$ cat config.mk
export PLATFORM = asap7
export DESIGN_NAME = tlb_port_sched_flat
export DESIGN_NICKNAME = d
export VERILOG_FILES = /design/src/rtl/tlb_port_sched_if.sv /design/src/rtl/tlb_port_sched.sv /design/src/flat_wrapper.sv
export SDC_FILE = /design/constraint.sdc
export NUM_CORES = 1
export LEC_CHECK = 0
export ABC_AREA = 1
export BUFFER_PORTS_ARGS = -buffer_cell BUFx2_ASAP7_75t_R
export CORE_AREA = 1 1 19.2 19.4
export CORNER = TC
export CTS_CLUSTER_SIZE = 25
export DETAILED_ROUTE_END_ITERATION = 12
export DIE_AREA = 0 0 20.2 20.4
export PLACE_DENSITY = 0.8
export SLEW_MARGIN = 20
export SYNTH_ARGS = -nofsm -noshare
export SYNTH_HDL_FRONTEND = slang
export SYNTH_SLANG_ARGS = --single-unit
$ cat constraint.sdc
# times in ps, capacitances in fF
create_clock -name clk_i -period 240 [get_ports clk_i]
set_input_delay 0 -clock clk_i [delete_from_list [all_inputs] [get_ports clk_i]]
set_output_delay 0 -clock clk_i [all_outputs]
set_load 5 [all_outputs]
$ cat src/rtl/tlb_port_sched_if.sv
`default_nettype none
// ============================================================================
// Module      : tlb_port_sched_if
// Description : Request, response and TLB-facing signal bundle for the
//               TLB port scheduler.
// Revision    : 1.0 - initial release
// ============================================================================
interface tlb_port_sched_if #(
    parameter int ASID_WIDTH = 1,
    parameter int CNT_WIDTH  = 16
);
    // flush front-end
    logic                    flush_req_i;
    logic [ASID_WIDTH-1:0]   flush_asid_i;
    logic [31:0]             flush_vaddr_i;
    logic                    flush_done_o;
    // PTW update
    logic                    upd_valid_i;
    logic                    upd_ready_o;
    logic                    upd_is_4M_i;
    logic [19:0]             upd_vpn_i;
    logic [8:0]              upd_asid_i;
    logic [31:0]             upd_content_i;
    // lookup clients
    logic [1:0]              lu_valid_i;
    logic [1:0]              lu_ready_o;
    logic [63:0]             lu_vaddr_i;
    logic [2*ASID_WIDTH-1:0] lu_asid_i;
    logic                    resp_valid_o;
    logic                    resp_id_o;
    logic                    resp_hit_o;
    logic                    resp_is_4M_o;
    logic [31:0]             resp_content_o;
    // TLB side
    logic                    tlb_flush_o;
    logic [62:0]             tlb_update_o;
    logic                    tlb_lu_access_o;
    logic [ASID_WIDTH-1:0]   tlb_lu_asid_o;
    logic [31:0]             tlb_lu_vaddr_o;
    logic [ASID_WIDTH-1:0]   tlb_asid_to_be_flushed_o;
    logic [31:0]             tlb_vaddr_to_be_flushed_o;
    logic                    tlb_lu_hit_i;
    logic                    tlb_lu_is_4M_i;
    logic [31:0]             tlb_lu_content_i;
    // performance counters
    logic [CNT_WIDTH-1:0]    hit_cnt_o;
    logic [CNT_WIDTH-1:0]    miss_cnt_o;

    modport slave (
        input  flush_req_i, flush_asid_i, flush_vaddr_i,
        output flush_done_o,
        input  upd_valid_i, upd_is_4M_i, upd_vpn_i, upd_asid_i, upd_content_i,
        output upd_ready_o,
        input  lu_valid_i, lu_vaddr_i, lu_asid_i,
        output lu_ready_o,
        output resp_valid_o, resp_id_o, resp_hit_o, resp_is_4M_o, resp_content_o,
        output tlb_flush_o, tlb_update_o, tlb_lu_access_o, tlb_lu_asid_o,
        output tlb_lu_vaddr_o, tlb_asid_to_be_flushed_o, tlb_vaddr_to_be_flushed_o,
        input  tlb_lu_hit_i, tlb_lu_is_4M_i, tlb_lu_content_i,
        output hit_cnt_o, miss_cnt_o
    );

    modport master (
        output flush_req_i, flush_asid_i, flush_vaddr_i,
        input  flush_done_o,
        output upd_valid_i, upd_is_4M_i, upd_vpn_i, upd_asid_i, upd_content_i,
        input  upd_ready_o,
        output lu_valid_i, lu_vaddr_i, lu_asid_i,
        input  lu_ready_o,
        input  resp_valid_o, resp_id_o, resp_hit_o, resp_is_4M_o, resp_content_o,
        input  tlb_flush_o, tlb_update_o, tlb_lu_access_o, tlb_lu_asid_o,
        input  tlb_lu_vaddr_o, tlb_asid_to_be_flushed_o, tlb_vaddr_to_be_flushed_o,
        output tlb_lu_hit_i, tlb_lu_is_4M_i, tlb_lu_content_i,
        input  hit_cnt_o, miss_cnt_o
    );
endinterface
`default_nettype wire

$ cat src/rtl/tlb_port_sched.sv
`default_nettype none
// ============================================================================
// Module      : tlb_port_sched
// Description : Serialises flush, PTW update and two lookup clients onto the
//               single port of the TLB, with saturating hit/miss counters.
// Revision    : 1.0 - initial release
// ============================================================================
module tlb_port_sched #(
    parameter int ASID_WIDTH = 1,
    parameter int CNT_WIDTH  = 16
) (
    input  wire logic       clk_i,
    input  wire logic       rst_ni,
    tlb_port_sched_if.slave bus
);

    localparam logic [1:0] c_IDLE   = 2'd0;
    localparam logic [1:0] c_FLUSH  = 2'd1;
    localparam logic [1:0] c_UPDATE = 2'd2;
    localparam logic [1:0] c_LOOKUP = 2'd3;

    localparam logic [CNT_WIDTH-1:0] c_CNT_ONE = {{(CNT_WIDTH-1){1'b0}}, 1'b1};
    localparam logic [CNT_WIDTH-1:0] c_CNT_MAX = {CNT_WIDTH{1'b1}};

    logic [1:0]            r_state;
    logic                  r_flush_pend;
    logic [ASID_WIDTH-1:0] r_flush_asid;
    logic [31:0]           r_flush_vaddr;
    logic                  r_rr_ptr;

    logic                  r_cmd_is_4M;
    logic [19:0]           r_cmd_vpn;
    logic [8:0]            r_cmd_upd_asid;
    logic [31:0]           r_cmd_content;
    logic [31:0]           r_cmd_vaddr;
    logic [ASID_WIDTH-1:0] r_cmd_asid;
    logic                  r_cmd_id;

    logic                  r_resp_valid;
    logic                  r_resp_id;
    logic                  r_resp_hit;
    logic                  r_resp_is_4M;
    logic [31:0]           r_resp_content;
    logic [CNT_WIDTH-1:0]  r_hit_cnt;
    logic [CNT_WIDTH-1:0]  r_miss_cnt;

    logic                  w_idle;
    logic                  w_flush_want;
    logic                  w_grant_upd;
    logic                  w_grant_lu;
    logic                  w_lu_id;
    logic [31:0]           w_lu_vaddr;
    logic [ASID_WIDTH-1:0] w_lu_asid;

    // A same-cycle flush request competes immediately so it outranks an update.
    assign w_idle       = (r_state == c_IDLE);
    assign w_flush_want = r_flush_pend | bus.flush_req_i;
    assign w_grant_upd  = w_idle & ~w_flush_want & bus.upd_valid_i;
    assign w_grant_lu   = w_idle & ~w_flush_want & ~bus.upd_valid_i & (|bus.lu_valid_i);
    assign w_lu_id      = (bus.lu_valid_i == 2'b11) ? r_rr_ptr : bus.lu_valid_i[1];
    assign w_lu_vaddr   = w_lu_id ? bus.lu_vaddr_i[63:32] : bus.lu_vaddr_i[31:0];
    assign w_lu_asid    = w_lu_id ? bus.lu_asid_i[2*ASID_WIDTH-1:ASID_WIDTH]
                                  : bus.lu_asid_i[ASID_WIDTH-1:0];

    assign bus.upd_ready_o = w_grant_upd;
    assign bus.lu_ready_o  = w_grant_lu ? (w_lu_id ? 2'b10 : 2'b01) : 2'b00;

    always_ff @(posedge clk_i or negedge rst_ni) begin
        if (!rst_ni) begin
            r_state        <= c_IDLE;
            r_rr_ptr       <= 1'b0;
            r_cmd_is_4M    <= 1'b0;
            r_cmd_vpn      <= '0;
            r_cmd_upd_asid <= '0;
            r_cmd_content  <= '0;
            r_cmd_vaddr    <= '0;
            r_cmd_asid     <= '0;
            r_cmd_id       <= 1'b0;
        end else begin
            case (r_state)
                c_IDLE: begin
                    if (w_flush_want) begin
                        r_state <= c_FLUSH;
                    end else if (bus.upd_valid_i) begin
                        r_state        <= c_UPDATE;
                        r_cmd_is_4M    <= bus.upd_is_4M_i;
                        r_cmd_vpn      <= bus.upd_vpn_i;
                        r_cmd_upd_asid <= bus.upd_asid_i;
                        r_cmd_content  <= bus.upd_content_i;
                    end else if (|bus.lu_valid_i) begin
                        r_state     <= c_LOOKUP;
                        r_cmd_vaddr <= w_lu_vaddr;
                        r_cmd_asid  <= w_lu_asid;
                        r_cmd_id    <= w_lu_id;
                        r_rr_ptr    <= ~w_lu_id;
                    end
                end
                default: r_state <= c_IDLE;
            endcase
        end
    end

    // A request landing in the FLUSH cycle itself keeps the flag set for a later flush.
    always_ff @(posedge clk_i or negedge rst_ni) begin
        if (!rst_ni) begin
            r_flush_pend  <= 1'b0;
            r_flush_asid  <= '0;
            r_flush_vaddr <= '0;
        end else if (bus.flush_req_i) begin
            r_flush_pend  <= 1'b1;
            r_flush_asid  <= bus.flush_asid_i;
            r_flush_vaddr <= bus.flush_vaddr_i;
        end else if (r_state == c_FLUSH) begin
            r_flush_pend  <= 1'b0;
        end
    end

    always_ff @(posedge clk_i or negedge rst_ni) begin
        if (!rst_ni) begin
            r_resp_valid   <= 1'b0;
            r_resp_id      <= 1'b0;
            r_resp_hit     <= 1'b0;
            r_resp_is_4M   <= 1'b0;
            r_resp_content <= '0;
            r_hit_cnt      <= '0;
            r_miss_cnt     <= '0;
        end else if (r_state == c_LOOKUP) begin
            r_resp_valid   <= 1'b1;
            r_resp_id      <= r_cmd_id;
            r_resp_hit     <= bus.tlb_lu_hit_i;
            r_resp_is_4M   <= bus.tlb_lu_is_4M_i;
            r_resp_content <= bus.tlb_lu_hit_i ? bus.tlb_lu_content_i : 32'd0;
            if (bus.tlb_lu_hit_i) begin
                if (r_hit_cnt != c_CNT_MAX) r_hit_cnt <= r_hit_cnt + c_CNT_ONE;
            end else begin
                if (r_miss_cnt != c_CNT_MAX) r_miss_cnt <= r_miss_cnt + c_CNT_ONE;
            end
        end else begin
            r_resp_valid   <= 1'b0;
            r_resp_id      <= 1'b0;
            r_resp_hit     <= 1'b0;
            r_resp_is_4M   <= 1'b0;
            r_resp_content <= '0;
        end
    end

    always_comb begin
        bus.tlb_flush_o               = 1'b0;
        bus.flush_done_o              = 1'b0;
        bus.tlb_update_o              = '0;
        bus.tlb_lu_access_o           = 1'b0;
        bus.tlb_lu_asid_o             = '0;
        bus.tlb_lu_vaddr_o            = '0;
        bus.tlb_asid_to_be_flushed_o  = '0;
        bus.tlb_vaddr_to_be_flushed_o = '0;
        case (r_state)
            c_FLUSH: begin
                bus.tlb_flush_o               = 1'b1;
                bus.flush_done_o              = 1'b1;
                bus.tlb_asid_to_be_flushed_o  = r_flush_asid;
                bus.tlb_vaddr_to_be_flushed_o = r_flush_vaddr;
            end
            c_UPDATE: begin
                bus.tlb_update_o = {1'b1, r_cmd_is_4M, r_cmd_vpn, r_cmd_upd_asid, r_cmd_content};
            end
            c_LOOKUP: begin
                bus.tlb_lu_access_o = 1'b1;
                bus.tlb_lu_asid_o   = r_cmd_asid;
                bus.tlb_lu_vaddr_o  = r_cmd_vaddr;
            end
            default: ;
        endcase
    end

    assign bus.resp_valid_o   = r_resp_valid;
    assign bus.resp_id_o      = r_resp_id;
    assign bus.resp_hit_o     = r_resp_hit;
    assign bus.resp_is_4M_o   = r_resp_is_4M;
    assign bus.resp_content_o = r_resp_content;
    assign bus.hit_cnt_o      = r_hit_cnt;
    assign bus.miss_cnt_o     = r_miss_cnt;

endmodule
`default_nettype wire

$ cat src/flat_wrapper.sv
// flat-port wrapper written by rule: the top's interface ports become plain ports
module tlb_port_sched_flat 
#(
    parameter int ASID_WIDTH = 1,
    parameter int CNT_WIDTH  = 16
)
  (clk_i, rst_ni, bus_flush_req_i, bus_flush_asid_i, bus_flush_vaddr_i, bus_flush_done_o, bus_upd_valid_i, bus_upd_is_4M_i, bus_upd_vpn_i, bus_upd_asid_i, bus_upd_content_i, bus_upd_ready_o, bus_lu_valid_i, bus_lu_vaddr_i, bus_lu_asid_i, bus_lu_ready_o, bus_resp_valid_o, bus_resp_id_o, bus_resp_hit_o, bus_resp_is_4M_o, bus_resp_content_o, bus_tlb_flush_o, bus_tlb_update_o, bus_tlb_lu_access_o, bus_tlb_lu_asid_o, bus_tlb_lu_vaddr_o, bus_tlb_asid_to_be_flushed_o, bus_tlb_vaddr_to_be_flushed_o, bus_tlb_lu_hit_i, bus_tlb_lu_is_4M_i, bus_tlb_lu_content_i, bus_hit_cnt_o, bus_miss_cnt_o);
  tlb_port_sched_if #(.ASID_WIDTH(ASID_WIDTH), .CNT_WIDTH(CNT_WIDTH)) bus_i ();
  input  wire logic clk_i;
  input  wire logic rst_ni;
  input wire logic [$bits(bus_i.flush_req_i)-1:0] bus_flush_req_i;
  input wire logic [$bits(bus_i.flush_asid_i)-1:0] bus_flush_asid_i;
  input wire logic [$bits(bus_i.flush_vaddr_i)-1:0] bus_flush_vaddr_i;
  output wire logic [$bits(bus_i.flush_done_o)-1:0] bus_flush_done_o;
  input wire logic [$bits(bus_i.upd_valid_i)-1:0] bus_upd_valid_i;
  input wire logic [$bits(bus_i.upd_is_4M_i)-1:0] bus_upd_is_4M_i;
  input wire logic [$bits(bus_i.upd_vpn_i)-1:0] bus_upd_vpn_i;
  input wire logic [$bits(bus_i.upd_asid_i)-1:0] bus_upd_asid_i;
  input wire logic [$bits(bus_i.upd_content_i)-1:0] bus_upd_content_i;
  output wire logic [$bits(bus_i.upd_ready_o)-1:0] bus_upd_ready_o;
  input wire logic [$bits(bus_i.lu_valid_i)-1:0] bus_lu_valid_i;
  input wire logic [$bits(bus_i.lu_vaddr_i)-1:0] bus_lu_vaddr_i;
  input wire logic [$bits(bus_i.lu_asid_i)-1:0] bus_lu_asid_i;
  output wire logic [$bits(bus_i.lu_ready_o)-1:0] bus_lu_ready_o;
  output wire logic [$bits(bus_i.resp_valid_o)-1:0] bus_resp_valid_o;
  output wire logic [$bits(bus_i.resp_id_o)-1:0] bus_resp_id_o;
  output wire logic [$bits(bus_i.resp_hit_o)-1:0] bus_resp_hit_o;
  output wire logic [$bits(bus_i.resp_is_4M_o)-1:0] bus_resp_is_4M_o;
  output wire logic [$bits(bus_i.resp_content_o)-1:0] bus_resp_content_o;
  output wire logic [$bits(bus_i.tlb_flush_o)-1:0] bus_tlb_flush_o;
  output wire logic [$bits(bus_i.tlb_update_o)-1:0] bus_tlb_update_o;
  output wire logic [$bits(bus_i.tlb_lu_access_o)-1:0] bus_tlb_lu_access_o;
  output wire logic [$bits(bus_i.tlb_lu_asid_o)-1:0] bus_tlb_lu_asid_o;
  output wire logic [$bits(bus_i.tlb_lu_vaddr_o)-1:0] bus_tlb_lu_vaddr_o;
  output wire logic [$bits(bus_i.tlb_asid_to_be_flushed_o)-1:0] bus_tlb_asid_to_be_flushed_o;
  output wire logic [$bits(bus_i.tlb_vaddr_to_be_flushed_o)-1:0] bus_tlb_vaddr_to_be_flushed_o;
  input wire logic [$bits(bus_i.tlb_lu_hit_i)-1:0] bus_tlb_lu_hit_i;
  input wire logic [$bits(bus_i.tlb_lu_is_4M_i)-1:0] bus_tlb_lu_is_4M_i;
  input wire logic [$bits(bus_i.tlb_lu_content_i)-1:0] bus_tlb_lu_content_i;
  output wire logic [$bits(bus_i.hit_cnt_o)-1:0] bus_hit_cnt_o;
  output wire logic [$bits(bus_i.miss_cnt_o)-1:0] bus_miss_cnt_o;
  assign bus_i.flush_req_i = bus_flush_req_i;
  assign bus_i.flush_asid_i = bus_flush_asid_i;
  assign bus_i.flush_vaddr_i = bus_flush_vaddr_i;
  assign bus_flush_done_o = bus_i.flush_done_o;
  assign bus_i.upd_valid_i = bus_upd_valid_i;
  assign bus_i.upd_is_4M_i = bus_upd_is_4M_i;
  assign bus_i.upd_vpn_i = bus_upd_vpn_i;
  assign bus_i.upd_asid_i = bus_upd_asid_i;
  assign bus_i.upd_content_i = bus_upd_content_i;
  assign bus_upd_ready_o = bus_i.upd_ready_o;
  assign bus_i.lu_valid_i = bus_lu_valid_i;
  assign bus_i.lu_vaddr_i = bus_lu_vaddr_i;
  assign bus_i.lu_asid_i = bus_lu_asid_i;
  assign bus_lu_ready_o = bus_i.lu_ready_o;
  assign bus_resp_valid_o = bus_i.resp_valid_o;
  assign bus_resp_id_o = bus_i.resp_id_o;
  assign bus_resp_hit_o = bus_i.resp_hit_o;
  assign bus_resp_is_4M_o = bus_i.resp_is_4M_o;
  assign bus_resp_content_o = bus_i.resp_content_o;
  assign bus_tlb_flush_o = bus_i.tlb_flush_o;
  assign bus_tlb_update_o = bus_i.tlb_update_o;
  assign bus_tlb_lu_access_o = bus_i.tlb_lu_access_o;
  assign bus_tlb_lu_asid_o = bus_i.tlb_lu_asid_o;
  assign bus_tlb_lu_vaddr_o = bus_i.tlb_lu_vaddr_o;
  assign bus_tlb_asid_to_be_flushed_o = bus_i.tlb_asid_to_be_flushed_o;
  assign bus_tlb_vaddr_to_be_flushed_o = bus_i.tlb_vaddr_to_be_flushed_o;
  assign bus_i.tlb_lu_hit_i = bus_tlb_lu_hit_i;
  assign bus_i.tlb_lu_is_4M_i = bus_tlb_lu_is_4M_i;
  assign bus_i.tlb_lu_content_i = bus_tlb_lu_content_i;
  assign bus_hit_cnt_o = bus_i.hit_cnt_o;
  assign bus_miss_cnt_o = bus_i.miss_cnt_o;
  tlb_port_sched #(.ASID_WIDTH(ASID_WIDTH), .CNT_WIDTH(CNT_WIDTH)) u_core (.clk_i(clk_i), .rst_ni(rst_ni), .bus(bus_i));
endmodule
==> run summary, run 1 <==
Status: finished, violations left
Failing checks: negative hold slack, negative setup slack
Post-DRT Antenna Nets: 0
Finished Layout Cells: 2834
Die height: 20.4 um
Die Span X: 20.2 um
Worst vdd rail ir drop: 6250 uV
Grt M4 use: 5.53%
Area Overhead vs Synth: 86.3%
CP Launch Point: u_core.r_state[0]
Tot Pwr: 4.84 mW
Fin. max-slew vios: 0
Register area share after synthesis: 49.8%
Via/cell ratio: 6.57
Commonest non-fill, non-tap cell in the layout: BUFx2
DRC errors left: 0
Io pins: 404
Reg2Reg Launch Point: u_core.r_state[1]
PnR worst setup slack: -83.3 ps
Ant. Diodes: 0
Clk buf depth: 3
Final hold violation count: 29
Die area: 412 sq um
GRT busiest layer: M3
Synth area leader: DFFASRHQNx1
Max_cap viols: 0
Register bit count reported by yosys: 201
First-pass iteration count of the detailed router: 4
Min Tclk post-route: 323 ps
Later-pin clock latency in the skew report: 100 ps
Most frequent cells in the layout: 1145 x BUFx2, 201 x DFFASRHQNx1, 201 x TIEHIx1, 186 x NOR2x1, 173 x INVx1
Post-synth cell types: 27
Crit path DAT: 323 ps
Crit path capture type: output port
Post-Syn Area: 153 sq um
Power per Cell Area: 17000 nW/um^2
Post-placement worst setup slack: -4.34 ps
Htree depth: 1
Worst setup endpoint: bus_tlb_lu_vaddr_o[13]
Pin count of the biggest net entering global routing: 69
CORE AREA: 328 sq um
TritonCTS Buffers: 26
# fillers: 994
RePlAce Congestion: 0.589
DP HPWL: 3040 um
Fraction of layout cells with a size suffix above 1: 57.6%
Via count: 18.6k
Aggregate global-route resource usage: 14.2%
Worst R2R Setup Slack: -46 ps
I/O Buffers: 403
R2R cell count: 9
Pleak: 259 nW
CP Launch Type: flip-flop
Crit path max fanout: 8
Number of global-route vias before repair: 14.5k
M2 Usage GRT: 26.9%
Final WL: 6920 um
Cell Count Post-Placement: 1890
Initial Util: 46.6%
Avg WL per Cell: 2.44 um
Root Buffer: BUFx4
Worst Setup Path Type: reg -> out
Clock transition at path regs: 16 ps
Slew @ Worst Pin: 248 ps
WHS: -22.8 ps
DRT iter0 DRCs: 431
Synth Instances: 1130
Max-slew headroom: 22.5%
Dominant cells by area after synthesis: DFFASRHQNx1 50%, NOR2x1 12%, AO21x1 9.5%, AND3x1 7.5%, INVx1 5.0%
Min-Delay Path Class: in -> reg
RSZ-0062 raised after global routing: true
Yosys top cell area share: 49.8%
CTS tree: done
Clock sinks: 201
Reg-to-Reg End: u_core.r_cmd_content[14]
Final period utilization: 135%
M3 GRT Util: 31.8%
Fin nets: 2885
Site Rows: 67
Avg Inst Size Synth: 0.135 sq um
First-pass GRT wire length: 7470 um
Clk_skew: 5.87 ps
Overflow after GRT: 0
Final setup fails: 295
YS warnings: 1
Fmax: 3090 MHz
Worst EP required: 240 ps
==> power by group <==
part           total (mW)  internal (mW)  switching (mW)
registers            1.59           1.30           0.290
logic                2.38           1.13            1.25
clock network       0.868          0.485           0.384
total                4.84           2.92            1.92
==> layout make-up <==
cell class / count / area [sq um] / share of cell area [%]
clock buffers: 43 / 6.28 / 2.21
clock inverters: 1 / 0.117 / 0.0409
inverters: 183 / 8.25 / 2.90
multi-input cells: 677 / 67.0 / 23.5
flip-flops and latches: 201 / 76.2 / 26.7
well taps: 134 / 3.91 / 1.37
tie cells: 201 / 8.79 / 3.09
repair buffers: 1394 / 114 / 40.2
==> flip-flops by register name, summed over array words and instances, names as in the netlist, 2 cells and up <==
register and count:
u_core.r_cmd_vaddr 32, u_core.r_flush_vaddr 32, u_core.r_state 2, u_core.bus.miss_cnt_o 16
u_core.bus.hit_cnt_o 16, u_core.bus.resp_content_o 32, u_core.r_cmd_content 32, u_core.r_cmd_vpn 20
u_core.r_cmd_upd_asid 9
==> worst min-delay path by stage <==
stage                        startpoint  slack (ps)                            end  depth (start not counted)
2_1_floorplan                    rst_ni         -21        u_core.bus.hit_cnt_o[0]                          0
3_3_place_gp                     rst_ni          18  u_core.bus.resp_content_o[15]                          1
3_5_place_dp                     rst_ni          17  u_core.bus.resp_content_o[15]                          1
4_1_cts        bus_tlb_lu_content_i[17]         -52  u_core.bus.resp_content_o[17]                          4
5_1_grt              bus_lu_vaddr_i[21]         -27         u_core.r_cmd_vaddr[21]                          5
6_report             bus_lu_vaddr_i[21]         -23         u_core.r_cmd_vaddr[21]                          5
==> cell usage after synthesis <==
master / n
AND2x2: 43
AND3x1: 131
AND4x1: 2
AND4x2: 1
AO21x1: 166
AOI21x1: 15
AOI22x1: 1
BUFx2: 53
BUFx3: 10
BUFx4f: 1
BUFx6f: 4
DFFASRHQNx1: 201
INVx1: 176
INVx2: 6
INVx4: 1
NAND2x1: 47
NAND2x2: 5
NAND3x1: 5
NOR2x1: 210
NOR2x2: 7
NOR3x1: 6
OA21x2: 1
OAI21x1: 16
OR3x1: 1
OR3x2: 1
TIEHIx1: 1
XOR2x2: 19
==> per-layer routing <==
metal	up-vias	wire length [um]	share of wire [%]
M7	-	0	0
M2	9611	1720	25
M4	480	951	14
M3	2119	3690	53
M6	0	0	0
M1	6409	-	-
M5	0	554	8.0
==> cell families (layout without fill, tap and decap cells) <==
kind of cell / after synthesis / count (layout) / synth area share (%)
xor+xnor: 19 / 19 / 1.99
simple gates: 459 / 459 / 27.3
compound gates: 199 / 199 / 12.0
buf+inv: 251 / 1621 / 8.87
flops: 201 / 201 / 49.8
other cells: 1 / 201 / 0.0286
==> per-stage QoR <==
stage,utilization [%],hold slack (ps),instance area (sq um),TNS (ps)
finish,86.8,-22.8,285,-13275
global route,86.8,-27.1,285,-15520
CTS,74.8,-52.4,245,-11063
detailed placement,60.7,16.7,199,-114
global placement,60.7,18.3,199,-2.35
floorplan,-,-21.2,163,-817
==> worst max-delay path, cell delays in order, from the launching register on <==
cell	delay (ps)
DFFASRHQNx1	73
BUFx6f	30
NOR2x2	15
BUFx12f	23
BUFx12f	20
BUFx6f	17
AND2x4	19
BUFx6f	18
==> repair_timing <==
action,CTS,global route
pin swaps,65,6
endpoints found under the setup margin,219,287
hold endpoints to repair,393,160
setup buffers,14,6
cloned,7,6
hold buffers,395,474
No activity file was read; power rests on OpenSTA's default activity.
==> inputs of run 2 (changes only) <==
--- a/config.mk
+++ b/config.mk
@@ -7,12 +7,12 @@
 export LEC_CHECK = 0
 export ABC_AREA = 1
 export BUFFER_PORTS_ARGS = -buffer_cell BUFx2_ASAP7_75t_R
-export CORE_AREA = 1 1 19.2 19.4
+export CORE_AREA = 1 1 18.3 18.5
 export CORNER = TC
 export CTS_CLUSTER_SIZE = 25
 export DETAILED_ROUTE_END_ITERATION = 12
-export DIE_AREA = 0 0 20.2 20.4
-export PLACE_DENSITY = 0.8
+export DIE_AREA = 0 0 19.3 19.5
+export PLACE_DENSITY = 0.83
 export SLEW_MARGIN = 20
 export SYNTH_ARGS = -nofsm -noshare
 export SYNTH_HDL_FRONTEND = slang
==> constraint.sdc (replaced) <==
# times in ps, capacitances in fF
create_clock -name clk_i -period 320 [get_ports clk_i]
set_input_delay 0 -clock clk_i [delete_from_list [all_inputs] [get_ports clk_i]]
set_output_delay 0 -clock clk_i [all_outputs]
set_load 5 [all_outputs]
==> run summary, run 2 (synthesis gave the netlist of run 1 again) <==
Status: finished, violations left
Failing checks: negative hold slack, negative setup slack
Most frequent cells in the layout: 1200 x BUFx2, 208 x NOR2x1, 201 x DFFASRHQNx1, 201 x TIEHIx1, 173 x INVx1
TritonCTS Buffers: 25
R2R cell count: 7
Crit path max fanout: 63
Power per Cell Area: 13300 nW/um^2
Via count: 17.9k
DRC errors left: 0
Clk_skew: 7.21 ps
Site Rows: 64
Final period utilization: 105%
Aggregate global-route resource usage: 14.2%
Die Span X: 19.3 um
Fraction of layout cells with a size suffix above 1: 54.7%
Clock transition at path regs: 16 ps
Overflow after GRT: 0
CP Launch Type: flip-flop
Pleak: 213 nW
WHS: -22.9 ps
Routed wl M4: 992 um
Hold-critical path depth: 5
Fmax: 2970 MHz
Fin nets: 2769
Post-DRT Antenna Nets: 0
Worst R2R Setup Slack: -3 ps
Min Tclk post-route: 336 ps
Reg-to-Reg End: u_core.r_cmd_vpn[17]
RSZ-0062 raised after global routing: true
Crit path capture type: output port
Slew @ Worst Pin: 223 ps
DP HPWL: 2830 um
Die area: 376 sq um
Finished Layout Cells: 2713
Wire length on M2: 1570 um
Commonest non-fill, non-tap cell in the layout: BUFx2
Switching share of power: 39.7%
Final hold violation count: 13
Final setup fails: 50
Clock sinks: 201
Pin count of the biggest net entering global routing: 71
Clock power share: 19.7%
Ant. Diodes: 0
CTS tree: done
Initial Util: 51.4%
Avg WL per Cell: 2.43 um
First-pass iteration count of the detailed router: 6
Later-pin clock latency in the skew report: 99 ps
Post-placement worst setup slack: 27.1 ps
PnR worst setup slack: -16.2 ps
Tot Pwr: 3.52 mW
Worst vdd rail ir drop: 5180 uV
Reg2Reg Launch Point: u_core.r_state[1]
Htree depth: 1
Area Overhead vs Synth: 72.6%
Max_cap viols: 0
Power share of the combinational group: 46.0%
Fin. max-slew vios: 0
Power Internal: 2.12 mW
Crit path DAT: 336 ps
Hold Path End: u_core.r_cmd_vaddr[15]
I/O Buffers: 403
Clk buf depth: 3
Flop pwr share: 34.3%
Cell Count Post-Placement: 1818
HP Start: bus_lu_vaddr_i[47]
Final WL: 6590 um
Die height: 19.5 um
Switching power: 1.39 mW
Root Buffer: BUFx4
Min-Delay Path Class: in -> reg
Number of global-route vias before repair: 13.6k
RePlAce Congestion: 0.587
Worst EP required: 320 ps
Io pins: 404
CORE AREA: 298 sq um
Routed wl M3: 3470 um
Worst Setup Path Type: reg -> out
DRT iter0 DRCs: 498
Via/cell ratio: 6.60
Max-slew headroom: 30.2%
First-pass GRT wire length: 6920 um
==> run 2: timing repair <==
action | in CTS | in global routing
endpoints found under the setup margin | 133 | 125
endpoints found under the hold margin | 274 | 168
setup buffers | 8 | 10
cloned | 0 | 2
pin swaps | 1 | 11
hold buffers | 378 | 453
==> run 2: metal layers <==
layer / part of all wire (%) / up-vias / track usage (%)
M7: 0 / - / 0
M2: 24 / 9065 / 28.1
M6: 0 / 0 / 0
M3: 53 / 2193 / 30.1
M4: 15 / 458 / 5.83
M5: 8.5 / 4 / 5.79
M1: - / 6178 / -
==> run 2: worst max-delay path: stages (launching register included) <==
cell	delay, ps
DFFASRHQNx1	77
INVx2	26
BUFx16f	31
AND3x1	43
BUFx2	31
==> run 2: worst max-delay path by stage <==
stage                                  start  cells past startpoint                       end  slack [ps]
finish                     u_core.r_state[1]                      4      bus_tlb_update_o[60]         -16
global route                 u_core.r_rr_ptr                      7         bus_lu_ready_o[1]         -11
CTS                        u_core.r_state[0]                      4      bus_tlb_update_o[20]         0.5
detailed placement         u_core.r_state[0]                      6      u_core.r_cmd_vpn[12]          27
global placement           u_core.r_state[0]                      6  u_core.r_cmd_upd_asid[3]          36
floorplan           u_core.bus.miss_cnt_o[4]                      6  u_core.bus.miss_cnt_o[9]          53
==> run 2: stage by stage <==
step	utilization [%]	TNS, ps	cell area, sq um
floorplan	-	0	162
global placement	64.6	0	192
detailed placement	64.6	0	192
CTS	76.6	0	228
global route	88.7	-224	264
finish	88.7	-316	264
==> run 2: power by group through the flow <==
stage	registers [mW]	clock network, mW	logic [mW]
floorplan	1.16	0	0.958
global placement	1.19	0	1.16
detailed placement	1.19	0	1.17
CTS	1.17	0.668	1.33
global route	1.21	0.707	1.65
finish	1.21	0.691	1.62
==> run 2: layout make-up <==
class	count	area, sq um
clock buffer	42	6.71
clock inverter	2	0.160
fill	887	33.6
inverter	183	8.19
multi-input combinational	677	64.0
sequential	201	76.2
tap	128	3.73
tie	201	8.79
timing repair buffer	1279	96.3
==> inputs of run 3 (changes only) <==
--- a/config.mk
+++ b/config.mk
@@ -12,7 +12,7 @@
 export CTS_CLUSTER_SIZE = 25
 export DETAILED_ROUTE_END_ITERATION = 12
 export DIE_AREA = 0 0 19.3 19.5
-export PLACE_DENSITY = 0.83
+export PLACE_DENSITY_LB_ADDON = 0.12
 export SLEW_MARGIN = 20
 export SYNTH_ARGS = -nofsm -noshare
 export SYNTH_HDL_FRONTEND = slang
==> run summary, run 3 (synthesis gave the netlist of run 1 again) <==
Status: finished, violations left
Failing checks: negative hold slack, negative setup slack
CTS tree: done
Site Rows: 64
Cell Count Post-Placement: 1822
Min Tclk post-route: 354 ps
Crit path DAT: 433 ps
Worst Setup Path Type: reg -> reg
Via/cell ratio: 6.45
Ant. Diodes: 0
Crit path capture type: flip-flop
Via count: 17.6k
Final period utilization: 111%
WHS: -26.0 ps
Worst EP required: 398 ps
CORE AREA: 298 sq um
Later-pin clock latency in the skew report: 100 ps
Final WL: 6240 um
Clk buf depth: 3
Area Overhead vs Synth: 73.4%
PnR worst setup slack: -34.1 ps
Max-slew headroom: 29.0%
Htree depth: 1
Slew @ Worst Pin: 227 ps
Reg2Reg Launch Point: u_core.r_state[0]
CP Launch Type: flip-flop
First-pass GRT wire length: 6500 um
Overflow after GRT: 0
Pin count of the biggest net entering global routing: 84
Root Buffer: BUFx4
Die Span X: 19.3 um
DP HPWL: 2810 um
Die height: 19.5 um
Aggregate global-route resource usage: 13.3%
Final core occ: 89.1%
Final setup fails: 41
Flop pwr share: 34.2%
Max_cap viols: 0
Power share of the combinational group: 46.2%
First-pass iteration count of the detailed router: 4
Clock power share: 19.7%
Most frequent cells in the layout: 1230 x BUFx2, 208 x NOR2x1, 201 x DFFASRHQNx1, 201 x TIEHIx1, 172 x INVx1
RSZ-0062 raised after global routing: true
Register area: 76.2 sq um
DRC errors left: 0
Clock sinks: 201
Area of the multi-input gates: 63.6 sq um
R2R cell count: 7
Reg-to-Reg End: u_core.r_cmd_vpn[6]
Commonest non-fill, non-tap cell in the layout: BUFx2
Worst R2R Setup Slack: -34 ps
Power Internal: 2.14 mW
Fraction of layout cells with a size suffix above 1: 55.1%
TritonCTS Buffers: 25
Post-DRT Antenna Nets: 0
Min-Delay Path Class: in -> reg
Fmax: 2820 MHz
DRT iter0 DRCs: 449
Fin nets: 2787
Final hold violation count: 12
Die area: 376 sq um
Switching share of power: 39.1%
Initial Util: 51.4%
Tot Pwr: 3.51 mW
Pleak: 215 nW
Hold-critical path depth: 5
Clk_skew: 9.18 ps
Avg WL per Cell: 2.28 um
Crit path max fanout: 66
Switching power: 1.37 mW
Hold Path End: u_core.r_cmd_vaddr[23]
Clock transition at path regs: 16 ps
Finished Layout Cells: 2733
RePlAce Congestion: 0.571
Worst vdd rail ir drop: 5360 uV
Fin. max-slew vios: 0
I/O Buffers: 403
Number of global-route vias before repair: 13.1k
# fillers: 891
Io pins: 404
HP Start: bus_lu_vaddr_i[55]
Power per Cell Area: 13200 nW/um^2
[run 3: critical path: stages (launching register included)]
cell and delay [ps]:
DFFASRHQNx1 83, NAND2x1 31, OR3x2 31, NOR2x2 20, BUFx3 27, BUFx8 35
NOR2x1 33, AO21x1 26
[run 3: worst max path at each step]
stage / end / cells after the start / from / slack [ps]
2_1_floorplan: u_core.bus.miss_cnt_o[9] / 6 / u_core.bus.miss_cnt_o[4] / 53
3_3_place_gp: u_core.bus.miss_cnt_o[14] / 6 / u_core.bus.miss_cnt_o[8] / 40
3_5_place_dp: u_core.bus.miss_cnt_o[14] / 6 / u_core.bus.miss_cnt_o[6] / 36
4_1_cts: bus_tlb_lu_vaddr_o[2] / 5 / u_core.r_state[1] / -4
5_1_grt: u_core.r_cmd_vpn[6] / 7 / u_core.r_state[0] / -20
6_report: u_core.r_cmd_vpn[6] / 7 / u_core.r_state[0] / -34
[run 3: per-stage QoR]
step / TNS [ps] / setup WS (ps) / area [sq um]
after global routing: -895 / -20.2 / 265
after global placement: 0 / 40.2 / 192
final: -519 / -34.1 / 265
after CTS: -64.6 / -3.96 / 230
after detailed placement: 0 / 36.4 / 192
after floorplan: 0 / 53.5 / 162
[run 3: power by group through the flow]
stage	Clock [mW]	Sequential (mW)	Combinational, mW
2_1_floorplan	0	1.16	0.958
3_3_place_gp	0	1.18	1.17
3_5_place_dp	0	1.18	1.18
4_1_cts	0.674	1.17	1.38
5_1_grt	0.709	1.21	1.66
6_report	0.691	1.20	1.62
[run 3: layout make-up]
| cell class | instances | area share, % |
|---|---|---|
| tie | 201 | 3.32 |
| clock inverter | 3 | 0.0825 |
| clock buffer | 43 | 2.53 |
| timing repair buffer | 1297 | 36.9 |
| multi-input combinational | 677 | 24.0 |
| inverter | 183 | 3.11 |
| sequential | 201 | 28.7 |
| tap | 128 | 1.41 |
[run 3: what timing repair did]
item,in CTS,in global routing
hold endpoints to repair,332,174
setup buffers,12,10
cloned,4,3
hold buffers,378,458
endpoints found under the setup margin,106,134
pin swaps,1,6
[run 3: routing by layer]
| metal | track usage, % | vias to the layer above | wire (um) |
|---|---|---|---|
| M2 | 27.2 | 8974 | 1560 |
| M7 | 0 | - | 7 |
| M6 | 0 | 4 | 0 |
| M4 | 5.96 | 430 | 917 |
| M1 | - | 6216 | - |
| M5 | 4.53 | 4 | 451 |
| M3 | 27.9 | 2009 | 3300 |
